===== config.mk =====
export PLATFORM = ihp-sg13g2
export DESIGN_NAME = pixel_window_3x3_flat
export DESIGN_NICKNAME = d
export VERILOG_FILES = /design/src/rtl/pixel_window_3x3_if.sv /design/src/rtl/pixel_window_3x3.sv /design/src/flat_wrapper.sv
export SDC_FILE = /design/constraint.sdc
export NUM_CORES = 1
export LEC_CHECK = 0
export ABC_AREA = 1
export BUFFER_PORTS_ARGS = -buffer_cell sg13g2_buf_2
export CAP_MARGIN = 20
export CELL_PAD_IN_SITES_DETAIL_PLACEMENT = 0
export CELL_PAD_IN_SITES_GLOBAL_PLACEMENT = 1
export CORE_MARGIN = 20
export CORE_UTILIZATION = 48
export DETAILED_ROUTE_END_ITERATION = 16
export PLACE_DENSITY_LB_ADDON = 0.1
export SLEW_MARGIN = 25
export SYNTH_ARGS = -nofsm -noshare
export SYNTH_HDL_FRONTEND = slang
export SYNTH_SLANG_ARGS = --single-unit

===== constraint.sdc =====
create_clock -name clk -period 1.4 [get_ports clk]
set_input_delay 0.07 -clock clk [delete_from_list [all_inputs] [get_ports clk]]
set_output_delay 0.07 -clock clk [all_outputs]
set_load 0.1 [all_outputs]

===== src/rtl/pixel_window_3x3_if.sv =====
// Pixel stream in / 3x3 window out bundle for pixel_window_3x3.
// The master drives the pixel stream; the slave (the window generator) drives the window side.
interface pixel_window_3x3_if;
   logic        in_valid;
   logic        in_sof;
   logic [7:0]  in_pixel;
   logic        win_valid;
   logic [71:0] win;
   logic [7:0]  out_row;
   logic [7:0]  out_col;
   logic        frame_done;

   modport master (
      output in_valid, in_sof, in_pixel,
      input  win_valid, win, out_row, out_col, frame_done
   );

   modport slave (
      input  in_valid, in_sof, in_pixel,
      output win_valid, win, out_row, out_col, frame_done
   );
endinterface


===== src/rtl/pixel_window_3x3.sv =====
// Streaming 3x3 neighbourhood generator: two line buffers plus a 3-column shift window,
// emitting one registered window per interior pixel of a raster-order grayscale frame.
module pixel_window_3x3 #(
   parameter int unsigned IMG_WIDTH  = 8,
   parameter int unsigned IMG_HEIGHT = 8
) (
   input logic               clk,
   input logic               rst_n,
   pixel_window_3x3_if.slave bus
);
   localparam int unsigned AW       = (IMG_WIDTH > 2) ? $clog2(IMG_WIDTH) : 1;
   localparam logic [7:0]  LAST_COL = 8'(IMG_WIDTH - 1);
   localparam logic [7:0]  LAST_ROW = 8'(IMG_HEIGHT - 1);

   logic [7:0]       col_q, col_d, row_q, row_d;
   logic [8:0][7:0]  sh_q, sh_d;
   logic [71:0]      win_q, win_d;
   logic [7:0]       out_row_q, out_row_d, out_col_q, out_col_d;
   logic             win_valid_q, win_valid_d;
   logic             frame_done_q, frame_done_d;
   logic [7:0]       r, c;
   logic [AW-1:0]    c_idx;
   logic             emit;

   logic [7:0] lb0_q [IMG_WIDTH];
   logic [7:0] lb1_q [IMG_WIDTH];

   always_comb begin
      // in_sof forces the accepted pixel to (0,0) whatever the counters say
      r     = bus.in_sof ? '0 : row_q;
      c     = bus.in_sof ? '0 : col_q;
      c_idx = c[AW-1:0];

      col_d        = col_q;
      row_d        = row_q;
      sh_d         = sh_q;
      win_d        = win_q;
      out_row_d    = out_row_q;
      out_col_d    = out_col_q;
      emit         = 1'b0;
      frame_done_d = 1'b0;

      if (bus.in_valid) begin
         if (c == LAST_COL) begin
            col_d = '0;
            row_d = (r == LAST_ROW) ? '0 : r + 8'd1;
         end else begin
            col_d = c + 8'd1;
            row_d = r;
         end

         for (int unsigned i = 0; i < 3; i++) begin
            sh_d[3*i]     = sh_q[3*i + 1];
            sh_d[3*i + 1] = sh_q[3*i + 2];
         end
         sh_d[2] = lb1_q[c_idx];
         sh_d[5] = lb0_q[c_idx];
         sh_d[8] = bus.in_pixel;

         emit         = (r >= 8'd2) && (c >= 8'd2);
         frame_done_d = (r == LAST_ROW) && (c == LAST_COL);

         if (emit) begin
            win_d     = sh_d;
            out_row_d = r - 8'd1;
            out_col_d = c - 8'd1;
         end
      end
      win_valid_d = emit;
   end

   always_ff @(posedge clk) begin
      if (!rst_n) begin
         col_q        <= '0;
         row_q        <= '0;
         sh_q         <= '0;
         win_q        <= '0;
         out_row_q    <= '0;
         out_col_q    <= '0;
         win_valid_q  <= 1'b0;
         frame_done_q <= 1'b0;
      end else begin
         col_q        <= col_d;
         row_q        <= row_d;
         sh_q         <= sh_d;
         win_q        <= win_d;
         out_row_q    <= out_row_d;
         out_col_q    <= out_col_d;
         win_valid_q  <= win_valid_d;
         frame_done_q <= frame_done_d;
      end
   end

   // Line buffers hold pixel data only; no window is emitted before they are refilled.
   always_ff @(posedge clk) begin
      if (bus.in_valid) begin
         lb1_q[c_idx] <= lb0_q[c_idx];
         lb0_q[c_idx] <= bus.in_pixel;
      end
   end

   assign bus.win        = win_q;
   assign bus.win_valid  = win_valid_q;
   assign bus.out_row    = out_row_q;
   assign bus.out_col    = out_col_q;
   assign bus.frame_done = frame_done_q;
endmodule


===== src/flat_wrapper.sv =====
// flat-port wrapper written by rule: the top's interface ports become plain ports
module pixel_window_3x3_flat 
#(
   parameter int unsigned IMG_WIDTH  = 8,
   parameter int unsigned IMG_HEIGHT = 8
)
  (clk, rst_n, bus_in_valid, bus_in_sof, bus_in_pixel, bus_win_valid, bus_win, bus_out_row, bus_out_col, bus_frame_done);
  pixel_window_3x3_if bus_i ();
  input logic clk;
  input logic rst_n;
  input wire logic [$bits(bus_i.in_valid)-1:0] bus_in_valid;
  input wire logic [$bits(bus_i.in_sof)-1:0] bus_in_sof;
  input wire logic [$bits(bus_i.in_pixel)-1:0] bus_in_pixel;
  output wire logic [$bits(bus_i.win_valid)-1:0] bus_win_valid;
  output wire logic [$bits(bus_i.win)-1:0] bus_win;
  output wire logic [$bits(bus_i.out_row)-1:0] bus_out_row;
  output wire logic [$bits(bus_i.out_col)-1:0] bus_out_col;
  output wire logic [$bits(bus_i.frame_done)-1:0] bus_frame_done;
  assign bus_i.in_valid = bus_in_valid;
  assign bus_i.in_sof = bus_in_sof;
  assign bus_i.in_pixel = bus_in_pixel;
  assign bus_win_valid = bus_i.win_valid;
  assign bus_win = bus_i.win;
  assign bus_out_row = bus_i.out_row;
  assign bus_out_col = bus_i.out_col;
  assign bus_frame_done = bus_i.frame_done;
  pixel_window_3x3 #(.IMG_WIDTH(IMG_WIDTH), .IMG_HEIGHT(IMG_HEIGHT)) u_core (.clk(clk), .rst_n(rst_n), .bus(bus_i));
endmodule

==> impl_metrics.yaml, run 1 <==
clock_network:
  cts_tree: "built"
  htreeDepth: 3
  cts_made_buffers: 45
  clkLatencyLatePin_ps: 310
  clockRootBuffer: "buf_8"
  clk_pin_slew_ps: 20
  cts.path.max_buffers: 3
  cts.sinks: 282
timing:
  layout_setup_ws_ps: 52.9
  fmax_ghz: 0.742
  relSlewSlack: 0.901
  clock_skew_ps: 11.4
  fin_crit_sh: 0.962
  setup-violations-final: 0
  hold_viol: 0
  worst_pin_slew_ps: 249
  finalCriticalPeriod_ps: 1350
  drv_fanout: 0
  slew_viol_final: 0
  rsz0062_at_grt: "yes"
grt:
  grt_pass1_wl_microns: 72400
  metal3_usage: 0.149
  antenna_found_initial: 0
  use_metal2: 0.216
  grt-ovfl-total: 0
  grt_pass1_vias: 10900
  grt.busiest_layer: "Metal2"
  grt_use_total: 0.0896
  metal4_usage: 0.000190
  grt_max_degree: 9
setup_path:
  crit_slowest_cell: "dfrbpq_2"
  worst_ep_required_time_ps: 1580
  criticalPathCategory: "flop to flop"
  cp-start-kind: "flop"
  crit_top_cell: "nor2_2"
  critPathMaxStageDelay_ps: 210
  path_buf_inv: 6
  crit_fanout: 8
  cp.arrival_ps: 1520
  path_cells: "inv_2, nor2_2, nor2_2, inv_8, nor2_2, a21oi_2, nand2_2, buf_8, buf_4, buf_8, nor2_2, inv_2, o21ai_1"
  path_delay_family: "buffers and inverters"
  cp-end-kind: "flop"
route:
  drt_wl_total_microns: 46700
  avgRoutedWirePerCell_microns: 24.4
  antenna_left: 0
  drtIter0Drc: 386
  first_pass_iters: 5
  via_count: 10300
  drc_errors: 0
  viasPerCell: 5.38
power:
  power_switching_mw: 3.89
  power_density_mw_per_mm2: 725
  total_power_mw: 21.6
  power.leakage_nw: 1280
  internal_power_mw: 17.7
  power_frac_seq: 0.583
  combPwrFrac: 0.087
  p_clk_frac: 0.330
  vdd_drop_max_v: 0.0274
  p_sw_frac: 0.180
synthesis:
  synthTopCellsByArea: "dfrbpq_1 59%, a21oi_1 9.8%, o21ai_1 8.5%, nor2_1 4.0%, nand2_1 3.8%"
  synth_top_area_cell: "dfrbpq_1"
  syn-cell-area_sq_mm: 0.0234
  synth_cell_type_count: 35
  ys_seq_area_frac: 0.591
  synth_cells: 1357
  yosysTopAreaCellShare: 0.591
  synth_warnings: 1
  ys.flop_type: "dfrbpq_1"
  synth-seq-cells: 282
  syn_area_per_cell_sq_um: 17.2
final_layout:
  nets: 1926
  layout-drive-gt1-share: 0.164
  syn2layout_area_growth_pct: 27.4
  n_antenna_cell: 0
  fill_cells: 2501
placed_design:
  hpwlAfterDp_microns: 35800
  place_ws_ps: -125
  port-buffer-count: 101
  gp_congestion: 0.496
floorplan:
  start_util: 0.492
  die_w_microns: 261
  coreArea_sq_mm: 0.0475
  die_h_microns: 261
  pin_count: 102
  rows: 57
  die_area_sq_mm: 0.0679
  tapCellCount: 0
worst_hold_path:
  hold_path_class: "primary input to flop"
status:
  status: "finished, final reports clean"
flow_run:
  drv_cap: 0
power groups by stage:
stage	Combinational, mW	Sequential, mW	Clock [mW]
2_1_floorplan	1.11	12.7	0
3_3_place_gp	1.76	12.6	0
3_5_place_dp	1.80	12.7	0
4_1_cts	1.85	12.6	7.20
5_1_grt	2.12	12.7	7.47
6_report	1.88	12.6	7.13
metal layers:
layer / wire length, microns / vias up
Metal5: 36 / -
Metal4: 456 / 2
Metal3: 21300 / 95
Metal2: 24900 / 4630
Metal1: - / 5594
worst register-to-register path, stage delays in order (launching register included):
cell and delay [ps]:
dfrbpq_2 210, inv_2 50, nor2_2 120, nor2_2 110, inv_8 50, nor2_2 40, a21oi_2 70, nand2_2 60
buf_8 90, buf_4 100, buf_8 90, nor2_2 60, inv_2 60, o21ai_1 90
timing repair:
| item | 4_1_cts | 5_1_grt |
|---|---|---|
| pin swaps | 1 | 12 |
| endpoints found under the hold margin | 21 | 0 |
| hold buffers | 8 | 0 |
| resized for setup | 6 | 60 |
| gates cloned | 0 | 0 |
| setup buffers | 3 | 5 |
| endpoints found under the setup margin | 18 | 197 |
state kept, by name (all words and copies together) (netlist names):
| name | count |
|---|---|
| u_core.bus.out_row | 8 |
| u_core.bus.frame_done | 1 |
| u_core.bus.win | 72 |
| u_core.lb1_q | 64 |
| u_core.bus.win_valid | 1 |
| u_core.col_q | 8 |
| u_core.row_q | 8 |
| u_core.bus.out_col | 8 |
| u_core.sh_q | 48 |
| u_core.lb0_q | 64 |
worst paths after layout:
| path | startpoint | to | slack, ps | depth (start not counted) |
|---|---|---|---|---|
| hold / removal | bus_in_valid | u_core.col_q[0]$_SDFFE_PN0P_ | 40 | 3 |
| setup reg to reg | u_core.col_q[1]$_SDFFE_PN0P_ | u_core.bus.win[71]$_SDFFE_PN0P_ | 50 | 13 |
| hold reg to reg | u_core.bus.win[5]$_SDFFE_PN0P_ | u_core.bus.win[5]$_SDFFE_PN0P_ | 280 | 2 |
| setup / recovery | u_core.col_q[1]$_SDFFE_PN0P_ | u_core.bus.win[71]$_SDFFE_PN0P_ | 50 | 13 |
synth_stat cells, drive strengths merged, types with 4 or more instances:
cell type / number
dfrbpq: 282
buf: 96
mux2: 14
o21ai: 220
nand3b: 4
inv: 134
nand2b: 12
a21oi: 253
nor3: 15
nand2: 127
a22oi: 18
nor2: 141
xor2: 5
nor2b: 4
nand4: 4
nand3: 12
stage by stage:
stage          hold slack [ps]  cell area, sq um  TNS, ps  instances   util
4_1_cts                   24.0             29500        0       1912  0.620
3_5_place_dp               267             27200     -416       1851  0.573
3_3_place_gp               263             27200     -299       1851  0.573
2_1_floorplan              169             25400        0       1638      -
5_1_grt                   33.0             29800     -553       1917  0.627
6_report                  38.1             29800        0       1917  0.627
layout make-up:
class	count	area [sq um]	area share
Multi-Input combinational cell	844	7600	0.255
Inverter	134	809	0.0272
Clock buffer	50	2070	0.0696
Sequential cell	282	13800	0.464
Timing Repair Buffer	325	3440	0.115
Tie cell	282	2050	0.0687
layout by cell type, fill, tap and decap left out, types with 7 or more instances in the layout:
cell	netlist	layout
a21oi_1	252	250
a22oi_1	18	18
buf_1	43	109
buf_16	4	42
buf_2	22	150
buf_4	12	26
buf_8	15	40
dfrbpq_1	282	280
dlygate4sd3_1	0	8
inv_1	118	114
inv_2	12	16
mux2_1	14	14
nand2_1	123	120
nand2_2	4	7
nand2b_1	12	12
nand3_1	12	12
nor2_1	128	123
nor2_2	13	18
nor3_1	13	10
o21ai_1	220	220
tiehi	1	282
cells by family after synthesis:
kind of cell / synth area share
other cells: 0.000311
buf+inv: 0.0862
simple gates: 0.113
xor+xnor: 0.00497
compound gates: 0.194
mux: 0.0109
flops: 0.591
Note: power is estimated with default switching activity, not from simulation.
==> inputs of run 2 (changes only) <==
Settings changed: SETUP_SLACK_MARGIN from default to 0.4.
==> run 2 against run 1 <==
Effect of this change:
- the flow now finishes with violations (negative setup slack)
- flip-flop and latch count unchanged
- sequential share of layout area down 6.5 points
- register-to-register slack worse by 60 ps
- critical endpoint is now u_core.lb1_q[0][6]$_DFFE_PP_
- largest cell class unchanged
- highest routed layer is now Metal4
==> impl_metrics.yaml, run 2 (synthesized netlist as in run 1, its figures left out) <==
final_layout:
  nets: 2043
  fill_cells: 2019
  largest_reg_flops: 72
  final_common_cell: "tiehi"
  n_antenna_cell: 0
  layout_common_cells: "282 x tiehi, 277 x dfrbpq_1, 220 x o21ai_1"
  layout-drive-gt1-share: 0.302
  syn2layout_area_growth_pct: 48.1
route:
  antenna_left: 0
  first_pass_iters: 4
  viasPerCell: 5.47
  avgRoutedWirePerCell_microns: 26.0
  drc_errors: 0
  via_count: 11100
  drt_wl_total_microns: 52900
  drtIter0Drc: 513
setup_path:
  crit_slowest_cell: "dfrbpq_1"
  criticalPathCategory: "flop to flop"
  crit_start: "u_core.col_q[0]$_SDFFE_PN0P_"
  cp-start-kind: "flop"
  worst_ep_required_time_ps: 1590
  cp-end-kind: "flop"
  r2r_cells: 12
  reg2reg_setup_slack_ps: -5
  critPathMaxStageDelay_ps: 190
  critPathCapture: "u_core.lb1_q[0][6]$_DFFE_PP_"
  reg2reg_from: "u_core.col_q[0]$_SDFFE_PN0P_"
  crit_fanout: 8
  path_cells: "inv_2, nor2_2, buf_1, buf_2, buf_8, buf_1, mux2_1, a22oi_1, nand2_2, inv_4, buf_16, o21ai_1"
  cp.arrival_ps: 1590
  crit_top_cell: "buf_1"
  r2r_end: "u_core.lb1_q[0][6]$_DFFE_PP_"
floorplan:
  coreArea_sq_mm: 0.0475
  pin_count: 102
  die_h_microns: 261
  die_area_sq_mm: 0.0679
  rows: 57
  start_util: 0.492
  tapCellCount: 0
  die_w_microns: 261
timing:
  fmax_ghz: 0.712
  drv_fanout: 0
  layout_setup_ws_ps: -5.13
  hold_viol: 0
  fin_crit_sh: 1.00
  clock_skew_ps: 6.26
  whs_ps: 32.9
  slew_viol_final: 0
  relSlewSlack: 0.890
  finalCriticalPeriod_ps: 1410
  setup-violations-final: 5
  worst_pin_slew_ps: 276
  rsz0062_at_grt: "yes"
placed_design:
  place_ws_ps: -78.3
  hpwlAfterDp_microns: 37200
  gp_congestion: 0.508
  port-buffer-count: 101
power:
  total_power_mw: 22.3
  vdd_drop_max_v: 0.0170
  power_density_mw_per_mm2: 644
  power.leakage_nw: 1140
grt:
  grt_max_degree: 9
  grt_use_total: 0.0944
  grt_pass1_vias: 11100
  grt-ovfl-total: 0
  grt_pass1_wl_microns: 75600
  antenna_found_initial: 0
clock_network:
  clkLatencyLatePin_ps: 310
  clk_pin_slew_ps: 30
  clockRootBuffer: "buf_8"
  cts_made_buffers: 45
  cts.sinks: 282
  cts_tree: "built"
  htreeDepth: 3
  cts.path.max_buffers: 3
status:
  violations: "negative setup slack"
  status: "complete, but fails checks"
flow_run:
  drv_cap: 0
worst_hold_path:
  hold_path_class: "primary input to flop"
==> run 2: cell types whose count changed in the layout (fill, tap and decap cells not counted), moves of 13 or more <==
cell	before	now
a21oi_1	250	149
a21oi_2	3	104
buf_1	109	141
buf_16	42	102
buf_4	26	13
buf_8	40	86
inv_4	0	14
nand2_1	120	83
nand2_2	7	44
nor2_1	123	72
nor2_2	18	69
==> run 2: worst min-delay path by stage <==
stage	start	to	slack (ps)	cells past startpoint
after detailed placement	bus_in_pixel[6]	u_core.lb0_q[3][6]$_DFFE_PP_	270	3
after CTS	bus_in_valid	u_core.sh_q[67]$_SDFFE_PN0P_	3	3
after global placement	bus_in_pixel[6]	u_core.lb0_q[3][6]$_DFFE_PP_	270	3
after global routing	bus_in_valid	u_core.sh_q[67]$_SDFFE_PN0P_	20	3
after floorplan	bus_in_pixel[5]	u_core.lb0_q[0][5]$_DFFE_PP_	170	2
final	bus_in_valid	u_core.sh_q[67]$_SDFFE_PN0P_	30	3
==> run 2: layout make-up <==
type	instances	area (sq um)	share of cell area
inverter	134	902	0.0261
tie	282	2050	0.0591
sequential	282	13800	0.399
multi-input combinational	844	8550	0.247
clock buffer	50	2070	0.0599
timing repair buffer	442	7210	0.208
==> run 2: power breakdown <==
part           switching (mW)  internal [mW]  total (mW)
combinational            1.39           1.15        2.54
sequential              0.375           12.3        12.6
clock                    2.40           4.71        7.11
total                    4.16           18.1        22.3
==> run 2: worst max-delay path: cells and delay by family, from the launching register on <==
family                 cells  cell delay (ps)
DFF                        1              190
and+or+nand+nor            2              220
muxes                      1              150
buffers and inverters      7              550
AOI/OAI and AO/OA          2              160
==> run 2: stage by stage <==
stage                     area (sq um)   util  setup TNS (ps)  cells
final                            34600  0.729           -12.4   2034
after CTS                        31300  0.660               0   1960
after global placement           27500  0.579            -372   1847
after floorplan                  25800      -               0   1638
after global routing             34600  0.729           -1510   2034
after detailed placement         27500  0.579           -1220   1848
==> run 2: timing repair <==
item / in CTS / in global routing
hold buffers: 8 / 0
setup buffers: 54 / 74
gates resized for setup: 167 / 332
endpoints found under the hold margin: 22 / 0
pin swaps: 34 / 75
setup endpoints to repair: 249 / 249
==> run 2: per-layer routing <==
| layer | share of wire | wire, microns | global-route usage |
|---|---|---|---|
| Metal2 | 0.54 | 28500 | 0.225 |
| Metal3 | 0.43 | 23000 | 0.159 |
| Metal4 | 0.026 | 1380 | 0.000696 |
| Metal5 | 0 | 0 | 0 |
==> inputs of run 3 (changes only) <==
Settings changed: PLACE_DENSITY from default to 0.85, PLACE_DENSITY_LB_ADDON 0.1 to default.
Clock period 1.4 ns to 1.6 ns, I/O delays scaled along.
==> run 3 against run 2 <==
Effect of this change:
- wire length up 1.2%
- worst setup slack improved by 140 ps
- sequential power down 12%
- critical path depth increased by 2
- design area down 0.93%
- first-iteration DRC count is 24% higher
- the flow now finishes without violations
- cell count is 1.1% lower
==> impl_metrics.yaml, run 3 (synthesized netlist as in run 1, its figures left out) <==
status:
  status: "finished, final reports clean"
clock_network:
  cts_tree: "built"
  cts.path.max_buffers: 3
  cts_made_buffers: 45
  clockRootBuffer: "buf_8"
  clk_pin_slew_ps: 30
  cts.sinks: 282
  clkLatencyLatePin_ps: 300
  htreeDepth: 3
worst_hold_path:
  hold_path_class: "primary input to flop"
placed_design:
  gp_congestion: 0.502
  place_ws_ps: -9.38
  port-buffer-count: 101
  placed_cells: 1817
  hpwlAfterDp_microns: 34900
floorplan:
  die_w_microns: 261
  coreArea_sq_mm: 0.0475
  die_area_sq_mm: 0.0679
  rows: 57
  pin_count: 102
  tapCellCount: 0
  die_h_microns: 261
  start_util: 0.492
final_layout:
  layout_common_cells: "282 x tiehi, 280 x dfrbpq_1, 220 x o21ai_1"
  n_antenna_cell: 0
  final_common_cell: "tiehi"
  finalNonFillerCells: 2012
  nets: 2021
  final_util: 0.722
  syn2layout_area_growth_pct: 46.7
  fill_cells: 1965
  layout-drive-gt1-share: 0.276
  largest_reg_flops: 72
grt:
  antenna_found_initial: 0
  grt_use_total: 0.0927
  grt-ovfl-total: 0
  grt_pass1_vias: 11200
  grt_pass1_wl_microns: 75500
  grt_max_degree: 9
timing:
  relSlewSlack: 0.893
  hold_viol: 0
  layout_setup_ws_ps: 131
  slew_viol_final: 0
  fin_crit_sh: 0.918
  finalCriticalPeriod_ps: 1470
  rsz0062_at_grt: "yes"
  tns_ps: 0
  setup-violations-final: 0
  drv_fanout: 0
  fmax_ghz: 0.681
  clock_skew_ps: 8.90
  worst_pin_slew_ps: 269
power:
  power_frac_seq: 0.566
  p_sw_frac: 0.188
  power_switching_mw: 3.68
  power_density_mw_per_mm2: 571
  combPwrFrac: 0.117
  power.leakage_nw: 1170
  vdd_drop_max_v: 0.00760
  internal_power_mw: 15.9
  p_clk_frac: 0.318
route:
  drt_wl_total_microns: 53500
  first_pass_iters: 5
  avgRoutedWirePerCell_microns: 26.6
  via_count: 11400
  drc_errors: 0
  viasPerCell: 5.68
  antenna_left: 0
  drtIter0Drc: 635
setup_path:
  cp.arrival_ps: 1640
  cp-start-kind: "flop"
  cp-end-kind: "flop"
  crit_fanout: 4
  worst_ep_required_time_ps: 1770
  criticalPathCategory: "flop to flop"
flow_run:
  drv_cap: 0
[run 3: path summary, 6_finish.rpt]
| check | slack, ps | cells after the start | start | to |
|---|---|---|---|---|
| setup / recovery | 130 | 14 | u_core.col_q[0]$_SDFFE_PN0P_ | u_core.lb1_q[0][7]$_DFFE_PP_ |
| hold / removal | 20 | 3 | bus_in_pixel[7] | u_core.lb0_q[2][7]$_DFFE_PP_ |
| setup reg to reg | 130 | 14 | u_core.col_q[0]$_SDFFE_PN0P_ | u_core.lb1_q[0][7]$_DFFE_PP_ |
| hold reg to reg | 280 | 2 | u_core.bus.win[5]$_SDFFE_PN0P_ | u_core.bus.win[5]$_SDFFE_PN0P_ |
[run 3: power by group through the flow]
stage | Clock (mW) | Combinational [mW] | Sequential [mW]
after global routing | 6.49 | 2.48 | 11.1
after global placement | 0 | 1.46 | 11.1
final | 6.22 | 2.28 | 11.1
after floorplan | 0 | 0.973 | 11.1
after CTS | 6.24 | 1.86 | 11.0
after detailed placement | 0 | 1.50 | 11.1
[run 3: metrics by stage]
step / area, sq um / power (mW) / hold slack, ps
after floorplan: 25400 / 12.1 / 179
after global placement: 26700 / 12.5 / 269
after detailed placement: 26700 / 12.6 / 273
after CTS: 31600 / 19.1 / 0.459
after global routing: 34300 / 20.1 / 27.3
final: 34300 / 19.6 / 22.8
[run 3: final cells by class]
type	instances	area (sq um)	share of cell area
Clock buffer	50	2070	0.0604
Timing Repair Buffer	420	7110	0.207
Tie cell	282	2050	0.0597
Sequential cell	282	13800	0.403
Multi-Input combinational cell	844	8330	0.243
Inverter	134	905	0.0264
[run 3: repair_timing]
item / CTS / global route
hold buffers: 8 / 0
endpoints found under the hold margin: 21 / 0
resized for setup: 281 / 262
pin swaps: 44 / 68
setup buffers: 80 / 57
endpoints found under the setup margin: 241 / 242
[run 3: worst max-delay path: stages (launching register included)]
cell      delay, ps
dfrbpq_1        190
inv_2            40
nor2_2          100
buf_8           110
inv_8            30
buf_8            70
nor2_2          120
buf_1           110
nand2_1          70
nand3_1          60
and2_2          130
nor3_2           50
buf_8           100
buf_16           80
o21ai_1          80
[run 3: routing by layer]
metal   wire length, microns  GRT usage  vias to the layer above  share of wire
Metal1                     -          -                     5809              -
Metal2                 29100      0.232                     5248           0.54
Metal3                 21800      0.147                      365           0.41
Metal4                  2530    0.00133                        4          0.047
Metal5                     5          0                        -       0.000093
